<file path="src/rtl/inst_fetch_mod_pkg.sv">
// fetch_defs: shared encodings for the instruction fetch front end
package fetch_defs;
  typedef enum logic [2:0] {S_FETCH_OP, S_FETCH_CB, S_FETCH_IMM1, S_FETCH_IMM2, S_READY} state_e;
  localparam logic [7:0] CB_PREFIX = 8'hCB;
  localparam int FLAG_Z = 3;
  localparam int FLAG_N = 2;
  localparam int FLAG_H = 1;
  localparam int FLAG_C = 0;
  typedef enum logic [1:0] {CC_NZ, CC_Z, CC_NC, CC_C} cond_e;
  typedef enum logic [1:0] {ADV_ZERO = 2'd0, ADV_ONE = 2'd1, ADV_FLAG = 2'd2} adv_sel_e;
  function automatic logic cond_met(input logic [1:0] cc, input logic [3:0] f);
    cond_e c;
    c = cond_e'(cc);
    return c == CC_NZ ? !f[FLAG_Z] : c == CC_Z ? f[FLAG_Z] : c == CC_NC ? !f[FLAG_C] : f[FLAG_C];
  endfunction
endpackage

</file>
<file path="src/rtl/inst_length_decode_mod.sv">
// inst_length_decode_mod: opcode to number of trailing immediate bytes
module inst_length_decode_mod (
  input  logic [7:0] opcode_i,
  output logic [1:0] imm_cnt_o
);
  // 16-bit loads, jumps, calls and absolute A loads take two bytes; d8/r8/a8 forms take one
  always_comb begin
    case (opcode_i)
      8'h01, 8'h11, 8'h21, 8'h31, 8'h08, 8'hC2, 8'hC3, 8'hCA, 8'hD2, 8'hDA,
      8'hC4, 8'hCC, 8'hCD, 8'hD4, 8'hDC, 8'hEA, 8'hFA: imm_cnt_o = 2'd2;
      8'h06, 8'h0E, 8'h16, 8'h1E, 8'h26, 8'h2E, 8'h36, 8'h3E,
      8'hC6, 8'hCE, 8'hD6, 8'hDE, 8'hE6, 8'hEE, 8'hF6, 8'hFE,
      8'h10, 8'h18, 8'h20, 8'h28, 8'h30, 8'h38, 8'hE0, 8'hF0, 8'hE8, 8'hF8: imm_cnt_o = 2'd1;
      default: imm_cnt_o = 2'd0;
    endcase
  end
endmodule

</file>
<file path="src/rtl/inst_fetch_mod.sv">
// inst_fetch_mod: fetches opcode, CB prefix and immediates for the control unit
module inst_fetch_mod #(
  parameter logic [15:0] RESET_PC  = 16'h0000,
  parameter logic [7:0]  CB_PREFIX = fetch_defs::CB_PREFIX
) (
  input  logic        clock,
  input  logic        reset,
  output logic [15:0] mem_addr,
  output logic        mem_rd,
  input  logic [7:0]  mem_rdata,
  input  logic        mem_ready,
  input  logic        inst_done,
  input  logic        pc_load,
  input  logic [15:0] pc_load_value,
  input  logic [3:0]  flags,
  output logic [7:0]  inst_buffer,
  output logic [15:0] imm_word,
  output logic        inst_valid,
  output logic        toggle_cb,
  output logic        flag_adv,
  output logic [15:0] pc
);
  import fetch_defs::*;
  state_e state_q, state_d;
  logic [15:0] pc_q, pc_d, imm_q, imm_d;
  logic [7:0] buf_q, buf_d;
  logic cb_q, cb_d, rd_q, rd_d, tog_q, tog_d, pend_q, pend_d;
  logic [1:0] imm_cnt;
  logic fire, done, op_byte, prefix, want_tog;
  logic unused_flags;
  assign unused_flags = ^flags[2:1];
  assign fire = rd_q & mem_ready;
  assign done = (state_q == S_READY) & inst_done;
  assign op_byte = fire & (state_q == S_FETCH_OP);
  assign prefix = op_byte & (mem_rdata == CB_PREFIX);
  assign want_tog = prefix | (done & cb_q);
  // in IMM1 the stored opcode is decoded again to decide whether a second byte follows
  inst_length_decode_mod u_len (
    .opcode_i  (state_q == S_FETCH_OP ? mem_rdata : buf_q),
    .imm_cnt_o (imm_cnt)
  );
  // state register
  always_ff @(posedge clock or negedge reset) begin
    if (!reset) state_q <= S_FETCH_OP;
    else state_q <= state_d;
  end
  // next state: advance one step per completed read, return to opcode fetch on retire
  always_comb begin
    state_d = state_q;
    if (done) state_d = S_FETCH_OP;
    else if (fire) begin
      case (state_q)
        S_FETCH_OP:   state_d = prefix ? S_FETCH_CB : imm_cnt == 2'd0 ? S_READY : S_FETCH_IMM1;
        S_FETCH_IMM1: state_d = imm_cnt == 2'd2 ? S_FETCH_IMM2 : S_READY;
        default:      state_d = S_READY;
      endcase
    end
  end
  // datapath next values; a toggle requested right after another is deferred one cycle
  always_comb begin
    pc_d = done ? (pc_load ? pc_load_value : pc_q) : fire ? pc_q + 16'd1 : pc_q;
    buf_d = (op_byte & !prefix) | (fire & state_q == S_FETCH_CB) ? mem_rdata : buf_q;
    imm_d = op_byte ? 16'h0000 :
            fire & state_q == S_FETCH_IMM1 ? {imm_q[15:8], mem_rdata} :
            fire & state_q == S_FETCH_IMM2 ? {mem_rdata, imm_q[7:0]} : imm_q;
    cb_d = prefix ? 1'b1 : done ? 1'b0 : cb_q;
    tog_d = !tog_q & (want_tog | pend_q);
    pend_d = tog_q & (want_tog | pend_q);
    rd_d = state_d != S_READY;
  end
  // datapath registers
  always_ff @(posedge clock or negedge reset) begin
    if (!reset) begin
      pc_q <= RESET_PC;
      buf_q <= 8'h00;
      imm_q <= 16'h0000;
      cb_q <= 1'b0;
      rd_q <= 1'b0;
      tog_q <= 1'b0;
      pend_q <= 1'b0;
    end else begin
      pc_q <= pc_d;
      buf_q <= buf_d;
      imm_q <= imm_d;
      cb_q <= cb_d;
      rd_q <= rd_d;
      tog_q <= tog_d;
      pend_q <= pend_d;
    end
  end
  // outputs
  always_comb begin
    mem_rd = rd_q;
    mem_addr = pc_q;
    pc = pc_q;
    inst_buffer = buf_q;
    imm_word = imm_q;
    inst_valid = state_q == S_READY;
    toggle_cb = tog_q;
    flag_adv = cond_met(buf_q[4:3], flags);
  end
endmodule

</file>
<file path="config.mk">
export PLATFORM = asap7
export DESIGN_NAME = inst_fetch_mod
export DESIGN_NICKNAME = d
export VERILOG_FILES = /design/src/rtl/inst_fetch_mod_pkg.sv /design/src/rtl/inst_length_decode_mod.sv /design/src/rtl/inst_fetch_mod.sv
export SDC_FILE = /design/constraint.sdc
export NUM_CORES = 1
export LEC_CHECK = 0
export BUFFER_PORTS_ARGS = -buffer_cell BUFx2_ASAP7_75t_R
export CAP_MARGIN = 20
export CORE_MARGIN = 1.2
export CORE_UTILIZATION = 45
export CORNER = TC
export DETAILED_ROUTE_END_ITERATION = 7
export PLACE_DENSITY = 0.71
export SLEW_MARGIN = 20
export SYNTH_ARGS = -nofsm -noshare
export SYNTH_HDL_FRONTEND = slang
export SYNTH_SLANG_ARGS = --single-unit
</file>
<file path="constraint.sdc">
# times in ps, capacitances in fF
create_clock -name clock -period 790 [get_ports clock]
set_clock_uncertainty 10 [all_clocks]
set_input_delay 118.5 -clock clock [delete_from_list [all_inputs] [get_ports clock]]
set_output_delay 118.5 -clock clock [all_outputs]
set_load 3 [all_outputs]
</file>
==> results of run 1 <==
==> sequential cells by signal, summed over array words and instances (netlist names) <==
name,flops
imm_word,16
mem_addr,16
inst_buffer,8
state_q,3
cb_q,1
mem_rd,1
pend_q,1
toggle_cb,1
==> worst max-delay path, stage by stage (launching register included) <==
cell,delay (ps)
DFFASRHQNx1_ASAP7_75t_R,106
INVx1_ASAP7_75t_R,65
OR4x1_ASAP7_75t_R,97
NOR2x1_ASAP7_75t_R,68
AO21x1_ASAP7_75t_R,60
AO21x1_ASAP7_75t_R,35
AOI22x1_ASAP7_75t_R,15
==> cell usage in the layout, fill, tap and decap left out, types with 13 or more instances in the layout <==
master and instances:
BUFx2_ASAP7_75t_R 96, INVx1_ASAP7_75t_R 61, DFFASRHQNx1_ASAP7_75t_R 47, TIEHIx1_ASAP7_75t_R 47
AO21x1_ASAP7_75t_R 40, OR3x1_ASAP7_75t_R 18, NOR2x1_ASAP7_75t_R 17, AND3x1_ASAP7_75t_R 16
OA21x2_ASAP7_75t_R 15, AO22x1_ASAP7_75t_R 13
==> per-layer routing <==
layer,GRT usage [%],routed length (um)
M3,14.5,440
M7,0,0
M4,2.13,102
M5,3.21,59
M2,18.6,363
M6,0,0
==> kinds of logic (layout without fill, tap and decap cells) <==
logic type / after synthesis / count (layout) / synth area share (%)
compound gates: 103 / 103 / 25.7
simple gates: 96 / 96 / 20.5
xor+xnor: 3 / 3 / 1.11
other cells: 1 / 47 / 0.101
buf+inv: 92 / 158 / 11.5
flops: 47 / 47 / 41.1
==> path summary, 6_finish.rpt <==
path | startpoint | endpoint | slack, ps | cells past startpoint
min | cb_q | cb_q | 45 | 1
min in group asynchronous | reset | imm_word[5] | 86 | 1
max in group asynchronous | reset | inst_buffer[1] | 640 | 1
max | state_q[1] | mem_addr[15] | 308 | 6
min reg2reg | cb_q | cb_q | 45 | 1
max reg2reg | state_q[1] | mem_addr[15] | 308 | 6
==> power by group <==
part / internal, mW / total (mW) / switching (mW) / leakage, nW
combinational: 0.112 / 0.254 / 0.142 / 27.8
sequential: 0.0974 / 0.124 / 0.0264 / 7.68
clock: 0.00828 / 0.0303 / 0.0220 / 0.486
==> cell type report <==
type / instances / area, um2
fillers: 541 / 40.2
multi-input cells: 202 / 20.5
flip-flops and latches: 47 / 17.8
repair buffers: 90 / 6.56
inverters: 61 / 2.67
tie cells: 47 / 2.06
well taps: 70 / 2.04
clock buffers: 6 / 0.437
clock inverters: 1 / 0.0729
==> through the flow <==
step | util, % | cell area (um2) | hold slack, ps
after floorplan | - | 45.4 | 44.3
after global placement | 55.9 | 51.7 | 45.6
after detailed placement | 55.9 | 51.7 | 46.4
after CTS | 56.5 | 52.2 | 44.7
after global routing | 56.5 | 52.2 | 47.0
final | 56.5 | 52.2 | 44.8
==> impl_metrics.csv, run 1 <==
group,metric,value,unit
global_route,grt_first_pass_wirelength,1520,um
clocking,path_clk_slew,41,ps
clocking,cts_setup_buffers,0,
layout,layout-area-overhead-vs-synth,20.3,%
drt,post_drt_wl_per_cell,1.84,um
placement,dp.cells,517,
floorplanning,height_of_the_die,12.2,um
global_route,grt_pass1_vias,3113,
timing,max_slew.worst_pin.slew,207,ps
job,drv_cap,0,
clocking,cts-resized-gates,0,
clocking,cts.path.max_buffers,2,
setup_path,cp_data_required_time,817,ps
synth,seq_area_frac_synth,41.1,%
synth,post_synth_instance_area,43.4,um2
floorplanning,fp.coreArea,92.4,um2
synth,synth.cells.most_frequent,"61 x INVx1_ASAP7_75t_R, 47 x DFFASRHQNx1_ASAP7_75t_R, 40 x AO21x1_ASAP7_75t_R",
layout,drive_gt1_share,31.1,%
synth,synth_seq_cells,47,
drt,finalWirelength,966,um
hold_path,hold_path.class,"register to register",
clocking,worstSkewPairLatency,56,ps
global_route,gr-usage-all-layers,7.81,%
synth,netlist_top_cells_area,"DFFASRHQNx1_ASAP7_75t_R 41%, AO21x1_ASAP7_75t_R 8.1%, INVx1_ASAP7_75t_R 6.2%, BUFx2_ASAP7_75t_R 4.5%, AO22x1_ASAP7_75t_R 3.9%",
placement,post_detail_place_hpwl,747,um
synth,synth_area_leader_cell,"DFFASRHQNx1_ASAP7_75t_R",
timing,report.final.slew_viol_count,0,
floorplanning,floorplan.initialDensity,47.0,%
clocking,clk_root_buffer_cell,"BUFx2_ASAP7_75t_R",
synth,library_cell_with_the_highest_instance_count_after_synthesis,"INVx1_ASAP7_75t_R",
drt,dr.pass1.iters,3,
floorplanning,row_count,35,
synth,share_of_synthesized_flip_flops_with_an_asynchronous_set_or_reset,100,%
timing,postLayoutSetupSlackWorst,308,ps
timing,setup_viol,0,
clocking,cts.htree.levels,2,
synth,syn_area_per_cell,0.127,um2
setup_path,startpoint_type,"register",
timing,finalWorstPathRequiredPeriod,482,ps
clocking,cts.hold.buffers_added,0,
setup_path,worst_ep_arrival_time,509,ps
floorplanning,die_x,12.2,um
floorplanning,io_pins,93,
timing,timing.fmax,2080,MHz
power,static-leakage-power,35.9,nW
clocking,tritoncts_num_sinks,47,
power,power.total,408,uW
layout,post_layout_nonfiller_instances,524,
clocking,cts_tree,"done",
clocking,cts_inserted_buffers,5,
placement,place_congestion,0.544,
synth,synth_top_area_share,41.1,%
outcome,run_status,"completed",
timing,timing.slew.headroom,35.4,%
synth,synth-warning-count,1,
timing,period_share,61.0,%
setup_path,critical_path_class,"register to register",
synth,synth_ff_type,"DFFASRHQNx1_ASAP7_75t_R",
floorplanning,fp.dieArea,149,um2
timing,rsz0062_at_grt,"no",
drt,drc,0,
drt,route.detailed.vias_per_inst,6.76,
placement,place.port_buffers,90,
drt,ant_nets,0,
timing,report.final.hold_viol_count,0,
power,ir_drop,2.39,mV
drt,detailedRoute.firstIterationViolations,91,
global_route,grt_max_degree,48,
drt,vias,3544,
layout,num-nets-final,487,
layout,antenna_cells_inserted,0,
placement,post-place-ws,318,ps
setup_path,crit_path_max_fanout,22,
power,p_per_area,7820,mW/mm2
synth,yosys.cell_types.count,30,
global_route,grt_overflow,0,
timing,setup_total_negative_slack,0,ps
synth,netlist_instances,342,
setup_path,worstSetupEndpointType,"register",
No activity file was read; power rests on OpenSTA's default activity.
==> run 2, diff against run 1 <==
PLACE_DENSITY = 0.74   (was 0.71)
clock period = 440 ps   (was 790 ps; I/O delays follow)
==> run 2 against run 1 <==
Compared with the run above: critical path depth increased by 1; fmax is 19% higher; via count increased by 0.99%; sequential share of layout area decreased by 0.39 points; hold slack got worse by 31 ps; clock power grew 86%; combinational power increased by 86%; total power up 83%; sequential cell count unchanged; register-to-register slack got worse by 270 ps; core utilization increased by 0.65 points; largest cell class unchanged.
==> impl_metrics.csv, run 2 (synthesis results as in run 1) <==
group,metric,value,unit
setup_path,crit_path_cell_trace,"OR3x1 > OR5x1 > OR5x1 > OR3x1 > OR3x1 > AO21x1 > AOI22x1",
floorplanning,floorplan.initialDensity,47.0,%
timing,report.final.hold_viol_count,0,
timing,setup_total_negative_slack,0,ps
setup_path,path_buf_inv,0,
clocking,cts_tree,"done",
layout,num-nets-final,493,
setup_path,cp_common_cell,"OR3x1_ASAP7_75t_R",
global_route,grt_busiest_layer,"M2",
global_route,groute.layer.m3.usage,15.1,%
layout,layout.filler_cells,527,
layout,final_cell_mix,"96 x BUFx2_ASAP7_75t_R, 61 x INVx1_ASAP7_75t_R, 47 x DFFASRHQNx1_ASAP7_75t_R, 47 x TIEHIx1_ASAP7_75t_R, 40 x AO21x1_ASAP7_75t_R",
layout,layout.cells.most_common,"BUFx2_ASAP7_75t_R",
layout,antenna_cells_inserted,0,
outcome,run_status,"completed",
setup_path,worst_ep_arrival_time,436,ps
timing,rsz0062_at_grt,"no",
drt,finalWirelength,973,um
clocking,cts.hold.buffers_added,0,
layout,design_area,52.8,um2
drt,post_drt_wl_per_cell,1.83,um
global_route,gr-usage-all-layers,7.89,%
timing,setup_viol,0,
clocking,cts_inserted_buffers,5,
timing,report.final.slew_viol_count,0,
clocking,cts_setup_buffers,0,
power,ir_drop,3.39,mV
global_route,grt_max_degree,48,
drt,vias,3579,
clocking,tritoncts_num_sinks,47,
layout,sequential_cell_area,17.8,um2
floorplanning,die_x,12.2,um
timing,max_slew.worst_pin.slew,210,ps
power,switchingPower,346,uW
setup_path,critical_path_class,"register to register",
power,power.share.combinational,63.4,%
clocking,cts.htree.levels,2,
floorplanning,height_of_the_die,12.2,um
timing,finalWorstPathRequiredPeriod,405,ps
drt,wirelength_m2,347,um
clocking,worstSkewPairLatency,58,ps
timing,period_share,92.0,%
placement,detailed_place.area,52.2,um2
global_route,grt_pass1_vias,3284,
setup_path,slowest_stage,"DFFASRHQNx1_ASAP7_75t_R",
power,p_int,399,uW
drt,route.detailed.vias_per_inst,6.74,
setup_path,worstSetupEndpointType,"register",
global_route,grt_overflow,0,
power,clock_network_fraction_of_design_power,7.6,%
job,drv_cap,0,
setup_path,cp_data_required_time,472,ps
clocking,cts.path.max_buffers,2,
layout,layout-area-overhead-vs-synth,21.7,%
setup_path,crit_path_max_fanout,5,
power,static-leakage-power,36.9,nW
global_route,m2_routing_resource_usage_after_global_routing,18.2,%
drt,routed-wl-m3,448,um
setup_path,cp_top_family,"simple AND/OR/NAND/NOR gates",
drt,detailedRoute.firstIterationViolations,90,
floorplanning,io_pins,93,
timing,timing.fmax,2470,MHz
placement,place_congestion,0.510,
drt,drc,0,
drt,m4RoutedLength,111,um
global_route,grt_first_pass_wirelength,1560,um
hold_path,hold_path.class,"input port to register",
clocking,clk_root_buffer_cell,"BUFx2_ASAP7_75t_R",
drt,dr.pass1.iters,2,
clocking,cts-resized-gates,0,
drt,ant_nets,0,
power,share_seq_of_total_power,29.0,%
power,p_per_area,14100,mW/mm2
floorplanning,fp.dieArea,149,um2
layout,drive_gt1_share,32.1,%
placement,place.port_buffers,90,
timing,timing.slew.headroom,34.5,%
floorplanning,row_count,35,
clocking,path_clk_slew,42,ps
power,sw_frac_of_total,46.4,%
placement,post_detail_place_hpwl,763,um
global_route,grt_util_m4,2.00,%
setup_path,max_stage_delay,75,ps
layout,multi_input_comb_area,20.5,um2
floorplanning,fp.coreArea,92.4,um2
setup_path,startpoint_type,"register",
[run 2: power groups by stage]
stage                     Sequential, mW  Clock, mW  Combinational, mW
after detailed placement           0.221          0              0.473
after floorplan                    0.212          0              0.393
final                              0.217     0.0565              0.473
after global placement             0.219          0              0.470
after global routing               0.220     0.0608              0.497
after CTS                          0.216     0.0584              0.475
[run 2: cell type report]
type / instances / share of cell area, %
Clock inverter: 2 / 0.276
Clock buffer: 6 / 0.829
Timing Repair Buffer: 96 / 13.4
Tap cell: 70 / 3.87
Inverter: 61 / 5.06
Multi-Input combinational cell: 202 / 38.9
Sequential cell: 47 / 33.8
Tie cell: 47 / 3.90
[run 2: metal layers]
metal | part of all wire [%] | up-vias
M5 | 6.8 | 0
M6 | 0 | 0
M7 | 0 | -
M4 | 11 | 64
M3 | 46 | 238
M2 | 36 | 1929
M1 | - | 1348
[run 2: path summary, 6_finish.rpt]
check	from	to	slack, ps	depth (start not counted)
worst max-delay path	mem_addr[0]	mem_addr[15]	35	7
worst min-delay path	pc_load_value[14]	mem_addr[14]	13	3
worst max register to register	mem_addr[0]	mem_addr[15]	35	7
worst min register to register	cb_q	cb_q	44	1
max in group asynchronous	reset	state_q[2]	341	1
min in group asynchronous	reset	imm_word[4]	32	1
[run 2: worst reg2reg max path, stage by stage, from the launching register on]
cell and delay (ps):
DFFASRHQNx1_ASAP7_75t_R 75, OR3x1_ASAP7_75t_R 45, OR5x1_ASAP7_75t_R 61, OR5x1_ASAP7_75t_R 65, OR3x1_ASAP7_75t_R 47, OR3x1_ASAP7_75t_R 43, AO21x1_ASAP7_75t_R 28, AOI22x1_ASAP7_75t_R 15
[run 2: per-stage QoR]
step                cells  setup WS, ps  power [mW]  util, %  hold slack [ps]
global route          531          26.4       0.778     57.1             11.0
global placement      523          42.7       0.690     56.5             45.6
CTS                   531          37.7       0.749     57.1             10.3
detailed placement    523          39.1       0.694     56.5             46.9
finish                531          35.4       0.746     57.1             13.5
floorplan             388          57.5       0.604        -             34.8
==> run 3, diff against run 2 <==
ABC_AREA = 1   (was unset)
HOLD_SLACK_MARGIN = 5.0   (was unset)
PLACE_DENSITY = 0.73   (was 0.74)
==> run 3 against run 2 <==
Compared with the run above: via count is 3.3% lower; synthesized cell count is 1.2% higher; routed wire length is 3.0% lower; register-to-register slack got worse by 7 ps; combinational power grew 18%; sequential power barely moved; count of clock-buffer cells in the layout unchanged; total power grew 13%; design area is 3.8% higher; synthesized area rose by 4.9%; non-clock buffer count down 2; die area increased by 4.0%.
==> impl_metrics.csv, run 3 <==
group,metric,value,unit
outcome,run_status,"completed",
layout,antenna_cells_inserted,0,
drt,routed-wl-m3,460,um
setup_path,max_stage_delay,103,ps
clocking,path_clk_slew,44,ps
drt,detailedRoute.firstIterationViolations,81,
layout,drive_gt1_share,28.5,%
clocking,tritoncts_num_sinks,47,
synth,post_synth_instance_area,45.5,um2
setup_path,cp_data_required_time,471,ps
timing,rsz0062_at_grt,"no",
placement,place_congestion,0.568,
clocking,cts-resized-gates,0,
timing,max_slew.worst_pin.slew,213,ps
clocking,cts.hold.buffers_added,0,
drt,route.detailed.vias_per_inst,6.43,
floorplanning,row_count,36,
drt,dr.pass1.iters,4,
setup_path,cp_common_cell,"NOR2x1_ASAP7_75t_R",
floorplanning,fp.dieArea,155,um2
timing,setup_viol,0,
power,sw_frac_of_total,51.4,%
layout,post_layout_nonfiller_instances,538,
global_route,grt_util_m4,1.77,%
placement,dp.cells,530,
synth,netlist_top_cells_area,"DFFASRHQNx1_ASAP7_75t_R 39%, OAI21x1_ASAP7_75t_R 10%, NOR2x1_ASAP7_75t_R 6.1%, AO21x1_ASAP7_75t_R 5.8%, INVx1_ASAP7_75t_R 5.8%",
power,share_seq_of_total_power,25.8,%
synth,synth_top_area_share,39.1,%
drt,ant_nets,0,
hold_path,min_path_cells,3,
timing,report.final.slew_viol_count,0,
clocking,cts_tree,"done",
floorplanning,die_x,12.5,um
global_route,grt_max_degree,48,
power,clock_network_fraction_of_design_power,7.8,%
setup_path,slowest_stage,"DFFASRHQNx1_ASAP7_75t_R",
synth,seq_area_frac_synth,39.1,%
drt,finalWirelength,944,um
job,drv_cap,0,
layout,layout.filler_cells,532,
synth,synth-warning-count,1,
drt,wirelength_m2,321,um
clocking,cts_setup_buffers,0,
placement,post_detail_place_hpwl,755,um
floorplanning,fp.coreArea,97.1,um2
layout,layout.cells.most_common,"BUFx2_ASAP7_75t_R",
setup_path,worstRegToRegCells,8,
synth,synth.cells.most_frequent,"60 x INVx1_ASAP7_75t_R, 47 x DFFASRHQNx1_ASAP7_75t_R, 39 x OAI21x1_ASAP7_75t_R",
placement,place.port_buffers,90,
global_route,gr-usage-all-layers,7.52,%
setup_path,worstReg2RegStart,"state_q[1]",
timing,period_share,93.6,%
setup_path,r2r_end,"mem_addr[9]",
timing,final.hold.worst_slack,12.7,ps
setup_path,crit_path_cell_trace,"NAND2x2 > NOR2x1 > AND2x2 > NOR2x2 > NOR2x1 > INVx2 > OA21x2 > AO22x1",
setup_path,crit_path_max_fanout,14,
synth,library_cell_with_the_highest_instance_count_after_synthesis,"INVx1_ASAP7_75t_R",
setup_path,r2r_setup_slack,28,ps
synth,synth_seq_cells,47,
drt,m4RoutedLength,86,um
synth,synth_ff_type,"DFFASRHQNx1_ASAP7_75t_R",
clocking,cts.path.max_buffers,2,
drt,vias,3462,
drt,post_drt_wl_per_cell,1.75,um
global_route,grt_pass1_vias,3389,
clocking,cts_inserted_buffers,5,
timing,setup_total_negative_slack,0,ps
power,ir_drop,4.50,mV
global_route,grt_first_pass_wirelength,1530,um
hold_path,hold_path.startpoint,"pc_load_value[3]",
layout,layout.core_utilization,56.4,%
setup_path,startpoint_type,"register",
hold_path,holdPathEnd,"mem_addr[3]",
timing,timing.slew.headroom,33.4,%
power,switchingPower,433,uW
layout,layout-area-overhead-vs-synth,20.3,%
clocking,worstSkewPairLatency,58,ps
synth,netlist_instances,346,
synth,synth_area_leader_cell,"DFFASRHQNx1_ASAP7_75t_R",
timing,finalWorstPathRequiredPeriod,412,ps
timing,timing.fmax,2430,MHz
layout,num-nets-final,498,
floorplanning,height_of_the_die,12.5,um
hold_path,hold_path.class,"input port to register",
synth,share_of_synthesized_flip_flops_with_an_asynchronous_set_or_reset,100,%
synth,syn_area_per_cell,0.132,um2
power,p_per_area,15400,mW/mm2
setup_path,critical_path_class,"register to register",
power,power.share.combinational,66.4,%
layout,final_cell_mix,"95 x BUFx2_ASAP7_75t_R, 60 x INVx1_ASAP7_75t_R, 47 x DFFASRHQNx1_ASAP7_75t_R, 47 x TIEHIx1_ASAP7_75t_R, 39 x OAI21x1_ASAP7_75t_R",
drt,drc,0,
clocking,clk_root_buffer_cell,"BUFx2_ASAP7_75t_R",
timing,report.final.hold_viol_count,0,
global_route,grt_overflow,0,
global_route,grt_busiest_layer,"M2",
global_route,m2_routing_resource_usage_after_global_routing,15.9,%
floorplanning,io_pins,93,
floorplanning,floorplan.initialDensity,46.9,%
setup_path,worst_ep_arrival_time,443,ps
global_route,groute.layer.m3.usage,15.8,%
synth,yosys.cell_types.count,32,
power,p_int,409,uW
setup_path,worstSetupEndpointType,"register",
power,power.total,842,uW
power,static-leakage-power,36.2,nW
clocking,cts.htree.levels,2,
-- run 3: layer usage --
metal	up-vias	share of wire (%)
M1	1317	-
M2	1867	34
M3	204	49
M4	74	9.1
M5	0	8.1
M6	0	0
M7	-	0
-- run 3: kinds of logic after synthesis --
family	count (synthesis)	synth area share (%)
other cells	1	0.0961
flops	47	39.1
xor+xnor	3	1.06
simple gates	88	19.6
compound gates	116	28.4
buf+inv	91	11.7
-- run 3: worst max-delay path by stage --
stage	to	startpoint	depth (start not counted)
final	mem_addr[9]	state_q[1]	8
after global routing	mem_addr[9]	state_q[1]	8
after CTS	mem_addr[9]	state_q[1]	8
after detailed placement	mem_addr[1]	state_q[1]	9
after global placement	mem_addr[1]	state_q[1]	9
after floorplan	mem_rd	state_q[0]	13
-- run 3: cell type report --
type | instances | area, um2 | share of cell area [%]
Clock buffer | 6 | 0.539 | 0.985
Clock inverter | 2 | 0.190 | 0.346
Inverter | 63 | 2.81 | 5.14
Multi-Input combinational cell | 207 | 22.3 | 40.8
Sequential cell | 47 | 17.8 | 32.5
Tap cell | 72 | 2.10 | 3.83
Tie cell | 47 | 2.06 | 3.75
Timing Repair Buffer | 94 | 6.91 | 12.6
-- run 3: stage by stage --
stage,worst slack [ps],cell area [um2]
6_report,28.1,54.8
3_3_place_gp,33.0,54.0
2_1_floorplan,110,47.5
4_1_cts,23.5,54.8
5_1_grt,8.48,54.8
3_5_place_dp,28.5,54.0
-- run 3: worst max-delay path, delay by kind of cell, from the launching register on --
kind                   cells  cell delay (ps)
AOI/OAI and AO/OA          2               51
buffers and inverters      1               42
and+or+nand+nor            5              186
DFF                        1              103
-- run 3: power groups by stage --
| stage | registers, mW | clock network [mW] | logic, mW |
|---|---|---|---|
| final | 0.217 | 0.0653 | 0.559 |
| after global routing | 0.221 | 0.0702 | 0.589 |
| after CTS | 0.218 | 0.0661 | 0.565 |
| after detailed placement | 0.222 | 0 | 0.563 |
| after global placement | 0.222 | 0 | 0.559 |
| after floorplan | 0.210 | 0 | 0.494 |
